`src/rtl/part_74ls109_sync.sv`:
```
// Cycle-based 74LS109 dual J-K_N flip-flop with preset/clear; pin clocks are sampled on clk.
// Section 2 is built only when LS109_SECTION2_EN is defined, otherwise its outputs are constants.
module part_74ls109_sync #(
  parameter logic RESET_Q = 1'b0
) (
  input  logic clk,
  input  logic reset,
  input  logic CLR1_N,
  input  logic PRE1_N,
  input  logic J1,
  input  logic K1_N,
  input  logic CLK1,
  output logic Q1,
  output logic Q1_N,
  input  logic CLR2_N,
  input  logic PRE2_N,
  input  logic J2,
  input  logic K2_N,
  input  logic CLK2,
  output logic Q2,
  output logic Q2_N
);

`ifdef LS109_SECTION2_EN
  localparam int NUM_SEC = 2;
`else
  localparam int NUM_SEC = 1;
`endif

  logic [NUM_SEC-1:0] clr_n, pre_n, j, k_n, pin_clk, q, q_n;

`ifdef LS109_SECTION2_EN
  assign clr_n   = {CLR2_N, CLR1_N};
  assign pre_n   = {PRE2_N, PRE1_N};
  assign j       = {J2, J1};
  assign k_n     = {K2_N, K1_N};
  assign pin_clk = {CLK2, CLK1};
  assign Q2      = q[1];
  assign Q2_N    = q_n[1];
`else
  assign clr_n   = CLR1_N;
  assign pre_n   = PRE1_N;
  assign j       = J1;
  assign k_n     = K1_N;
  assign pin_clk = CLK1;
  assign Q2      = RESET_Q;
  assign Q2_N    = ~RESET_Q;
  logic unused_sec2;
  assign unused_sec2 = ^{CLR2_N, PRE2_N, J2, K2_N, CLK2};
`endif

  assign Q1   = q[0];
  assign Q1_N = q_n[0];

  for (genvar gi = 0; gi < NUM_SEC; gi++) begin : g_sec
    logic q_reg, q_next, qn_reg, qn_next, prev_reg;
    logic pin_edge;

    assign pin_edge = ~prev_reg & pin_clk[gi];

    always_comb begin
      q_next  = q_reg;
      qn_next = qn_reg;
      if (!clr_n[gi] && !pre_n[gi]) begin
        q_next  = 1'b1;
        qn_next = 1'b1;
      end else if (!clr_n[gi]) begin
        q_next  = 1'b0;
        qn_next = 1'b1;
      end else if (!pre_n[gi]) begin
        q_next  = 1'b1;
        qn_next = 1'b0;
      end else if (pin_edge) begin
        case ({j[gi], k_n[gi]})
          2'b00: begin
            q_next  = 1'b0;
            qn_next = 1'b1;
          end
          // Toggle uses the true output only, so the both-high state resolves to 0/1.
          2'b10: begin
            q_next  = ~q_reg;
            qn_next = q_reg;
          end
          2'b11: begin
            q_next  = 1'b1;
            qn_next = 1'b0;
          end
          default: ;
        endcase
      end
    end

    // prev starts high so a pin clock already high at reset release is not an edge.
    always_ff @(posedge clk) begin
      if (reset) begin
        q_reg    <= RESET_Q;
        qn_reg   <= ~RESET_Q;
        prev_reg <= 1'b1;
      end else begin
        q_reg    <= q_next;
        qn_reg   <= qn_next;
        prev_reg <= pin_clk[gi];
      end
    end

    assign q[gi]   = q_reg;
    assign q_n[gi] = qn_reg;
  end

endmodule

```
`config.mk`:
```
export PLATFORM = ihp-sg13g2
export DESIGN_NAME = part_74ls109_sync
export DESIGN_NICKNAME = d
export VERILOG_FILES = /design/src/rtl/part_74ls109_sync.sv
export SDC_FILE = /design/constraint.sdc
export NUM_CORES = 1
export LEC_CHECK = 0
export BUFFER_PORTS_ARGS = -buffer_cell sg13g2_buf_4
export CAP_MARGIN = 0
export CORE_AREA = 18 18 81 84
export DETAILED_ROUTE_END_ITERATION = 12
export DIE_AREA = 0 0 99 102
export MAX_ROUTING_LAYER = Metal4
export PLACE_DENSITY = 0.3
export SETUP_SLACK_MARGIN = 0.3
export SYNTH_ARGS = -nofsm -noshare
export SYNTH_HDL_FRONTEND = slang
export SYNTH_SLANG_ARGS = --single-unit
```
`constraint.sdc`:
```
create_clock -name clk -period 1.5 [get_ports clk]
set_input_delay 0.15 -clock clk [delete_from_list [all_inputs] [get_ports clk]]
set_output_delay 0.15 -clock clk [all_outputs]
set_load 0.02 [all_outputs]
```
==> results of run 1 <==
stage by stage:
stage	std cells	instance area, sq um	total power [W]
after floorplan	24	336	0.000125
after global placement	30	437	0.000140
after detailed placement	30	437	0.000140
after CTS	34	470	0.000209
after global routing	34	470	0.000218
final	34	470	0.000206
logic make-up after synthesis:
group | share of synthesized area (%)
compound gates | 5.78
other cells | 4.62
buf+inv | 8.09
simple gates | 34.7
flops | 46.8
cell usage after synthesis:
master / count / area, sq um
sg13g2_nand4_1: 1 / 10.9
sg13g2_inv_1: 2 / 10.9
sg13g2_nand2b_2: 1 / 14.5
sg13g2_dfrbpq_1: 3 / 147
sg13g2_o21ai_1: 2 / 18.1
sg13g2_and4_1: 1 / 14.5
sg13g2_buf_1: 2 / 14.5
sg13g2_and2_1: 1 / 9.07
sg13g2_or2_1: 1 / 9.07
sg13g2_nand2b_1: 1 / 9.07
sg13g2_nor2b_1: 3 / 27.2
sg13g2_tielo: 1 / 7.26
sg13g2_or4_1: 1 / 14.5
sg13g2_tiehi: 1 / 7.26
worst reg2reg max path: stages (launching register included):
cell and delay [ps]:
sg13g2_dfrbpq_1 160, sg13g2_nand2b_2 110, sg13g2_or4_1 180, sg13g2_and4_1 100
final timing paths:
check | startpoint | end | slack, ps | depth (start not counted)
worst max-delay path | g_sec[0].prev_reg | Q1 | 830 | 3
worst min-delay path | CLR1_N | Q1_N | 170 | 2
worst max register to register | g_sec[0].prev_reg | Q1 | 830 | 3
worst min register to register | Q1_N | Q1_N | 440 | 3
cell type report:
class,instances,area share [%]
inverter,2,2.32
sequential,3,31.3
clock buffer,3,5.79
tie,5,7.72
multi-input combinational,12,27.0
clock inverter,1,1.16
timing repair buffer,8,24.7
power by group through the flow:
stage | logic [W] | registers [W] | clock network, W
detailed placement | 0.0000286 | 0.000111 | 0
finish | 0.0000287 | 0.000110 | 0.0000674
floorplan | 0.0000124 | 0.000113 | 0
global placement | 0.0000286 | 0.000111 | 0
global route | 0.0000315 | 0.000111 | 0.0000762
CTS | 0.0000288 | 0.000110 | 0.0000694
layer usage:
layer | routed length (um) | up-vias | global-route usage [%]
Metal1 | - | 89 | -
Metal4 | 0 | 0 | 0
Metal5 | 0 | - | -
Metal3 | 426 | 0 | 2.56
Metal2 | 334 | 59 | 2.35
placed cells by master, fill, tap and decap left out:
cell             Yosys  final
sg13g2_inv_1         2      3
sg13g2_nand4_1       1      1
sg13g2_nor2b_1       3      3
sg13g2_and4_1        1      1
sg13g2_tielo         1      1
sg13g2_nand2b_2      1      1
sg13g2_dfrbpq_1      3      3
sg13g2_tiehi         1      4
sg13g2_or2_1         1      1
sg13g2_and2_1        1      1
sg13g2_buf_2         0      3
sg13g2_nand2b_1      1      1
sg13g2_or4_1         1      1
sg13g2_o21ai_1       2      2
sg13g2_buf_4         0      8
==> insert_results.sql, run 1 <==
INSERT INTO impl_metrics (metric_group, metric, value, unit) VALUES
('layout', 'multi_input_combinational_cell_area', '127', 'sq um'),
('power_and_ir_drop', 'p_leak', '222', 'nW'),
('die', 'fp-row-count', '17', ''),
('sta', 'relSlewSlack', '95.9', '%'),
('critical_path', 'critical_path.max_fanout', '3', ''),
('route', 'wl_per_cell', '22.4', 'um'),
('route', 'route.final.wire_length', '760', 'um'),
('grt', 'antenna_found_initial', '0', ''),
('sta', 'fin_ws', '830', 'ps'),
('power_and_ir_drop', 'reg_power_share', '53.4', '%'),
('logic_synthesis', 'yosysUniqueCellTypes', '14', ''),
('critical_path', 'path_cells', 'nand2b_2 > or4_1 > and4_1', ''),
('grt', 'grt_first_pass_wirelength', '1080', 'um'),
('run', 'maxCapViolations', '0', ''),
('layout', 'final_util', '11.7', '%'),
('critical_path', 'cp.arrival', '690', 'ps'),
('route', 'remaining_drc_errors', '0', ''),
('run_status', 'outcome', 'finished clean', ''),
('critical_path', 'critical-path-max-stage-delay', '180', 'ps'),
('layout', 'post_route_cells_drive_above_1_share', '35.3', '%'),
('layout', 'design.final.nets', '47', ''),
('logic_synthesis', 'yosysSeqAreaShare', '46.8', '%'),
('die', 'num_io_pins', '16', ''),
('power_and_ir_drop', 'switching_share_of_power', '19.5', '%'),
('critical_path', 'timing.critical_path.from_type', 'flop', ''),
('cts', 'cts_hold_buf', '0', ''),
('power_and_ir_drop', 'power_per_cell_area', '439', 'nW/um^2'),
('route', 'first_iter_violations', '16', ''),
('critical_path', 'critical_setup_path_kind', 'reg -> reg', ''),
('die', 'design.die.area', '10100', 'sq um'),
('worst_hold_path', 'timing.hold.worst.class', 'in -> reg', ''),
('cts', 'postCtsSetupBuffers', '0', ''),
('place', 'place_worst_setup_slack', '821', 'ps'),
('cts', 'insertion_delay', '140', 'ps'),
('logic_synthesis', 'yosys_warnings', '1', ''),
('sta', 'finalSetupViolations', '0', ''),
('grt', 'grt_usage', '1.71', '%'),
('die', 'die_height', '102', 'um'),
('sta', 'fmax', '1490', 'MHz'),
('grt', 'gr-total-overflow', '0', ''),
('layout', 'antenna_cells', '0', ''),
('sta', 'worst_pin_slew', '103', 'ps'),
('sta', 'tns', '0', 'ps'),
('cts', 'clk_pin_slew', '30', 'ps'),
('die', 'starting_density_of_the_core', '7.83', '%'),
('cts', 'max-clock-path-buffers', '2', ''),
('route', 'detail_route.vias_per_cell', '4.35', ''),
('die', 'die_width', '99', 'um'),
('cts', 'cts_buffers', '3', ''),
('layout', 'syn_to_final_growth', '49.7', '%'),
('cts', 'ctsHtreeMaxLevel', '1', ''),
('logic_synthesis', 'netlist_area', '314', 'sq um'),
('route', 'via_count', '148', ''),
('power_and_ir_drop', 'internal_power', '0.000166', 'W'),
('route', 'detail_route_antenna_nets', '0', ''),
('sta', 'fin_crit_period', '670', 'ps'),
('critical_path', 'cp_data_required_time', '1520', 'ps'),
('power_and_ir_drop', 'combinationalPowerShare', '13.9', '%'),
('critical_path', 'path_buf_inv', '0', ''),
('layout', 'fillCellCount', '310', ''),
('power_and_ir_drop', 'p_clk_share', '32.7', '%'),
('logic_synthesis', 'syn_inst', '21', ''),
('logic_synthesis', 'syn_avg_cell_area', '14.9', 'sq um'),
('critical_path', 'timing.critical_path.to_type', 'flop', ''),
('die', 'coreArea', '4010', 'sq um'),
('cts', 'tritoncts_clock_tree', 'built', ''),
('die', 'num_tap_cells', '0', ''),
('place', 'globalplace.congestion', '0.580', ''),
('sta', 'holdWs', '169', 'ps'),
('cts', 'postCtsResizedCells', '0', ''),
('sta', 'fin_worst_skew', '1.23', 'ps');
Note: power is estimated with default switching activity, not from simulation.
==> run 2, diff against run 1 <==
ABC_AREA = 1   (was not set)
PLACE_DENSITY = 0.31   (was 0.3)
clock period = 0.8 ns   (was 1.5 ns; I/O delays follow)
==> run 2 against run 1 <==
Sequential cell count unchanged. Fmax increased by 18%. Combinational power increased by 120%. Cell count increased by 15%. Via count increased by 10%. Largest power group unchanged.
==> insert_results.sql, run 2 <==
INSERT INTO impl_metrics (metric_group, metric, value, unit) VALUES
('run', 'maxCapViolations', '0', ''),
('cts', 'clk_pin_slew', '30', 'ps'),
('route', 'via_count', '163', ''),
('logic_synthesis', 'syn_avg_cell_area', '13.5', 'sq um'),
('route', 'detail_route.vias_per_cell', '4.18', ''),
('sta', 'number_of_max_fanout_violations_in_the_final_report', '0', ''),
('power_and_ir_drop', 'power_per_cell_area', '757', 'nW/um^2'),
('sta', 'fmax', '1760', 'MHz'),
('route', 'first_iter_violations', '1', ''),
('die', 'num_tap_cells', '0', ''),
('grt', 'grt_first_pass_wirelength', '1300', 'um'),
('die', 'die_height', '102', 'um'),
('logic_synthesis', 'post_synth_top_cells', 'sg13g2_nand2_1 (4), sg13g2_dfrbpq_1 (3), sg13g2_nand2_2 (3), sg13g2_nand3_1 (3)', ''),
('route', 'wl_per_cell', '19.3', 'um'),
('power_and_ir_drop', 'p_leak', '217', 'nW'),
('cts', 'ctsHtreeMaxLevel', '1', ''),
('logic_synthesis', 'yosysUniqueCellTypes', '13', ''),
('run_status', 'outcome', 'finished clean', ''),
('sta', 'finalHoldViolations', '0', ''),
('sta', 'tns', '0', 'ps'),
('layout', 'layout.cells.most_common', 'sg13g2_buf_4', ''),
('power_and_ir_drop', 'vdd.ir_drop.worst', '1520', 'uV'),
('critical_path', 'path_buf_inv', '1', ''),
('worst_hold_path', 'timing.hold.worst.class', 'in -> reg', ''),
('cts', 'clock_sinks', '3', ''),
('critical_path', 'cp_data_required_time', '820', 'ps'),
('critical_path', 'critical_setup_path_kind', 'reg -> reg', ''),
('cts', 'insertion_delay', '140', 'ps'),
('layout', 'antenna_cells', '0', ''),
('route', 'drt_pass1_iterations', '2', ''),
('sta', 'fin_crit_period', '569', 'ps'),
('sta', 'worst_pin_slew', '100', 'ps'),
('critical_path', 'timing.critical_path.to_type', 'flop', ''),
('place', 'number_of_input_and_output_port_buffers_inserted', '8', ''),
('grt', 'grt_max_degree', '4', ''),
('grt', 'grt_usage', '1.92', '%'),
('layout', 'fillCellCount', '315', ''),
('layout', 'design.final.nets', '52', ''),
('layout', 'regArea', '151', 'sq um'),
('logic_synthesis', 'synth-seq-cells', '3', ''),
('grt', 'gr-total-overflow', '0', ''),
('cts', 'cts_buffers', '3', ''),
('critical_path', 'critical-path-slowest-cell', 'sg13g2_dfrbpq_2', ''),
('critical_path', 'path_cells', 'inv_2 > nand2_2 > nand3_1 > nand2_1 > a21oi_2', ''),
('sta', 'fin_crit_share', '71.1', '%'),
('logic_synthesis', 'post-synth-top-count-cell', 'sg13g2_nand2_1', ''),
('layout', 'most-common-layout-cells', 'sg13g2_buf_4 (6), sg13g2_tiehi (4), sg13g2_nand2_2 (4)', ''),
('logic_synthesis', 'synth_top_area_share', '43.5', '%'),
('critical_path', 'critical-path-max-stage-delay', '200', 'ps'),
('cts', 'max-clock-path-buffers', '2', ''),
('layout', 'multi_input_combinational_cell_area', '136', 'sq um'),
('route', 'remaining_drc_errors', '0', ''),
('die', 'coreArea', '4010', 'sq um'),
('route', 'route.final.wire_length', '753', 'um'),
('grt', 'number_of_global_route_vias_before_repair', '208', ''),
('cts', 'tritoncts_clock_tree', 'built', ''),
('critical_path', 'timing.critical_path.max_delay_family', 'flip-flops', ''),
('sta', 'unrepaired_setup_endpoints_after_global_routing', 'yes', ''),
('place', 'place_worst_setup_slack', '227', 'ps'),
('die', 'starting_density_of_the_core', '8.42', '%'),
('place', 'globalplace.congestion', '0.582', ''),
('die', 'die_width', '99', 'um'),
('layout', 'post_route_cells_drive_above_1_share', '53.8', '%'),
('logic_synthesis', 'syn_inst', '25', ''),
('logic_synthesis', 'netlist_area', '337', 'sq um'),
('logic_synthesis', 'synth.largest_area_cell', 'sg13g2_dfrbpq_1', ''),
('sta', 'finalSetupViolations', '0', ''),
('logic_synthesis', 'synth.area.top_cells', 'sg13g2_dfrbpq_1 (44%), sg13g2_nand2_2 (9.7%), sg13g2_nand2_1 (8.6%)', ''),
('layout', 'syn_to_final_growth', '55.9', '%'),
('die', 'num_io_pins', '16', ''),
('grt', 'antenna_found_initial', '0', ''),
('critical_path', 'timing.critical_path.from_type', 'flop', ''),
('logic_synthesis', 'synth_flop_cell', 'sg13g2_dfrbpq_1', ''),
('sta', 'fin_worst_skew', '5.94', 'ps'),
('die', 'design.die.area', '10100', 'sq um'),
('critical_path', 'cp.arrival', '590', 'ps'),
('critical_path', 'critical_path.max_fanout', '2', ''),
('sta', 'total_count_of_max_transition_violations_in_the_final_report', '0', ''),
('cts', 'cts_hold_buf', '0', ''),
('cts', 'root_buffer', 'sg13g2_buf_2', ''),
('die', 'fp-row-count', '17', ''),
('route', 'detail_route_antenna_nets', '0', ''),
('sta', 'relSlewSlack', '96.0', '%'),
('logic_synthesis', 'yosysSeqAreaShare', '43.5', '%'),
('logic_synthesis', 'yosys_warnings', '1', ''),
('sta', 'fin_ws', '231', 'ps');
## run 2: cell count changes after synthesis, moves of 2 or more
| cell | change |
|---|---|
| sg13g2_nand3_1 | +3 |
| sg13g2_o21ai_1 | -2 |
| sg13g2_nand2_1 | +4 |
| sg13g2_nand2_2 | +3 |
## run 2: kinds of logic (layout without fill, tap and decap cells)
logic type / Yosys count / in the layout / share of synthesized area, %
buffers and inverters: 6 / 17 / 12.9
other: 2 / 5 / 4.30
flip-flops: 3 / 3 / 43.5
AND/OR/NAND/NOR: 13 / 13 / 34.9
AO/OA/AOI/OAI: 1 / 1 / 4.30
## run 2: final cells by class
cell class	instances	share of cell area, %
clock inverters	1	1.03
repair buffers	9	26.9
multi-input cells	14	25.9
clock buffers	3	5.17
tie cells	5	6.90
flip-flops and latches	3	28.6
inverters	4	5.52
## run 2: final timing paths
path                            from           endpoint  slack (ps)  cells after the start
worst max-delay path              Q1                 Q1         230                      5
worst min-delay path            CLK1  g_sec[0].prev_reg         100                      3
worst max register to register    Q1                 Q1         230                      5
worst min register to register  Q1_N               Q1_N         350                      2
## run 2: what timing repair did
item                                    CTS  global route
setup buffers                             1             0
pin swaps                                 1             1
gates cloned                              0             0
endpoints found under the setup margin    4             4
hold endpoints to repair                  0             0
gates resized for setup                   2             1
## run 2: metrics by stage
stage               hold slack (ps)  total power (W)  cell area [sq um]  instances  utilization (%)
detailed placement              242         0.000266                466         34             11.6
CTS                            93.8         0.000399                517         39             12.9
finish                         96.6         0.000398                526         39             13.1
global placement                244         0.000266                466         34             11.6
floorplan                       151         0.000238                365         28                -
global route                   86.0         0.000424                526         39             13.1
## run 2: worst reg2reg max path: cells and delay by family (launching register included)
kind,cells,stage delay [ps]
buf+inv,1,30
flops,1,200
compound gates,1,30
simple gates,3,190
## run 2: metal layers
metal | routed length, um | part of all wire (%) | global-route usage [%]
Metal5 | 0 | 0 | -
Metal4 | 0 | 0 | 0
Metal3 | 358 | 48 | 2.16
Metal2 | 394 | 52 | 3.53
## run 2: where the power goes
group	switching, W	internal [W]
clock	0.0000485	0.0000768
combinational	0.0000278	0.0000357
sequential	0.00000392	0.000205
total	0.0000803	0.000318
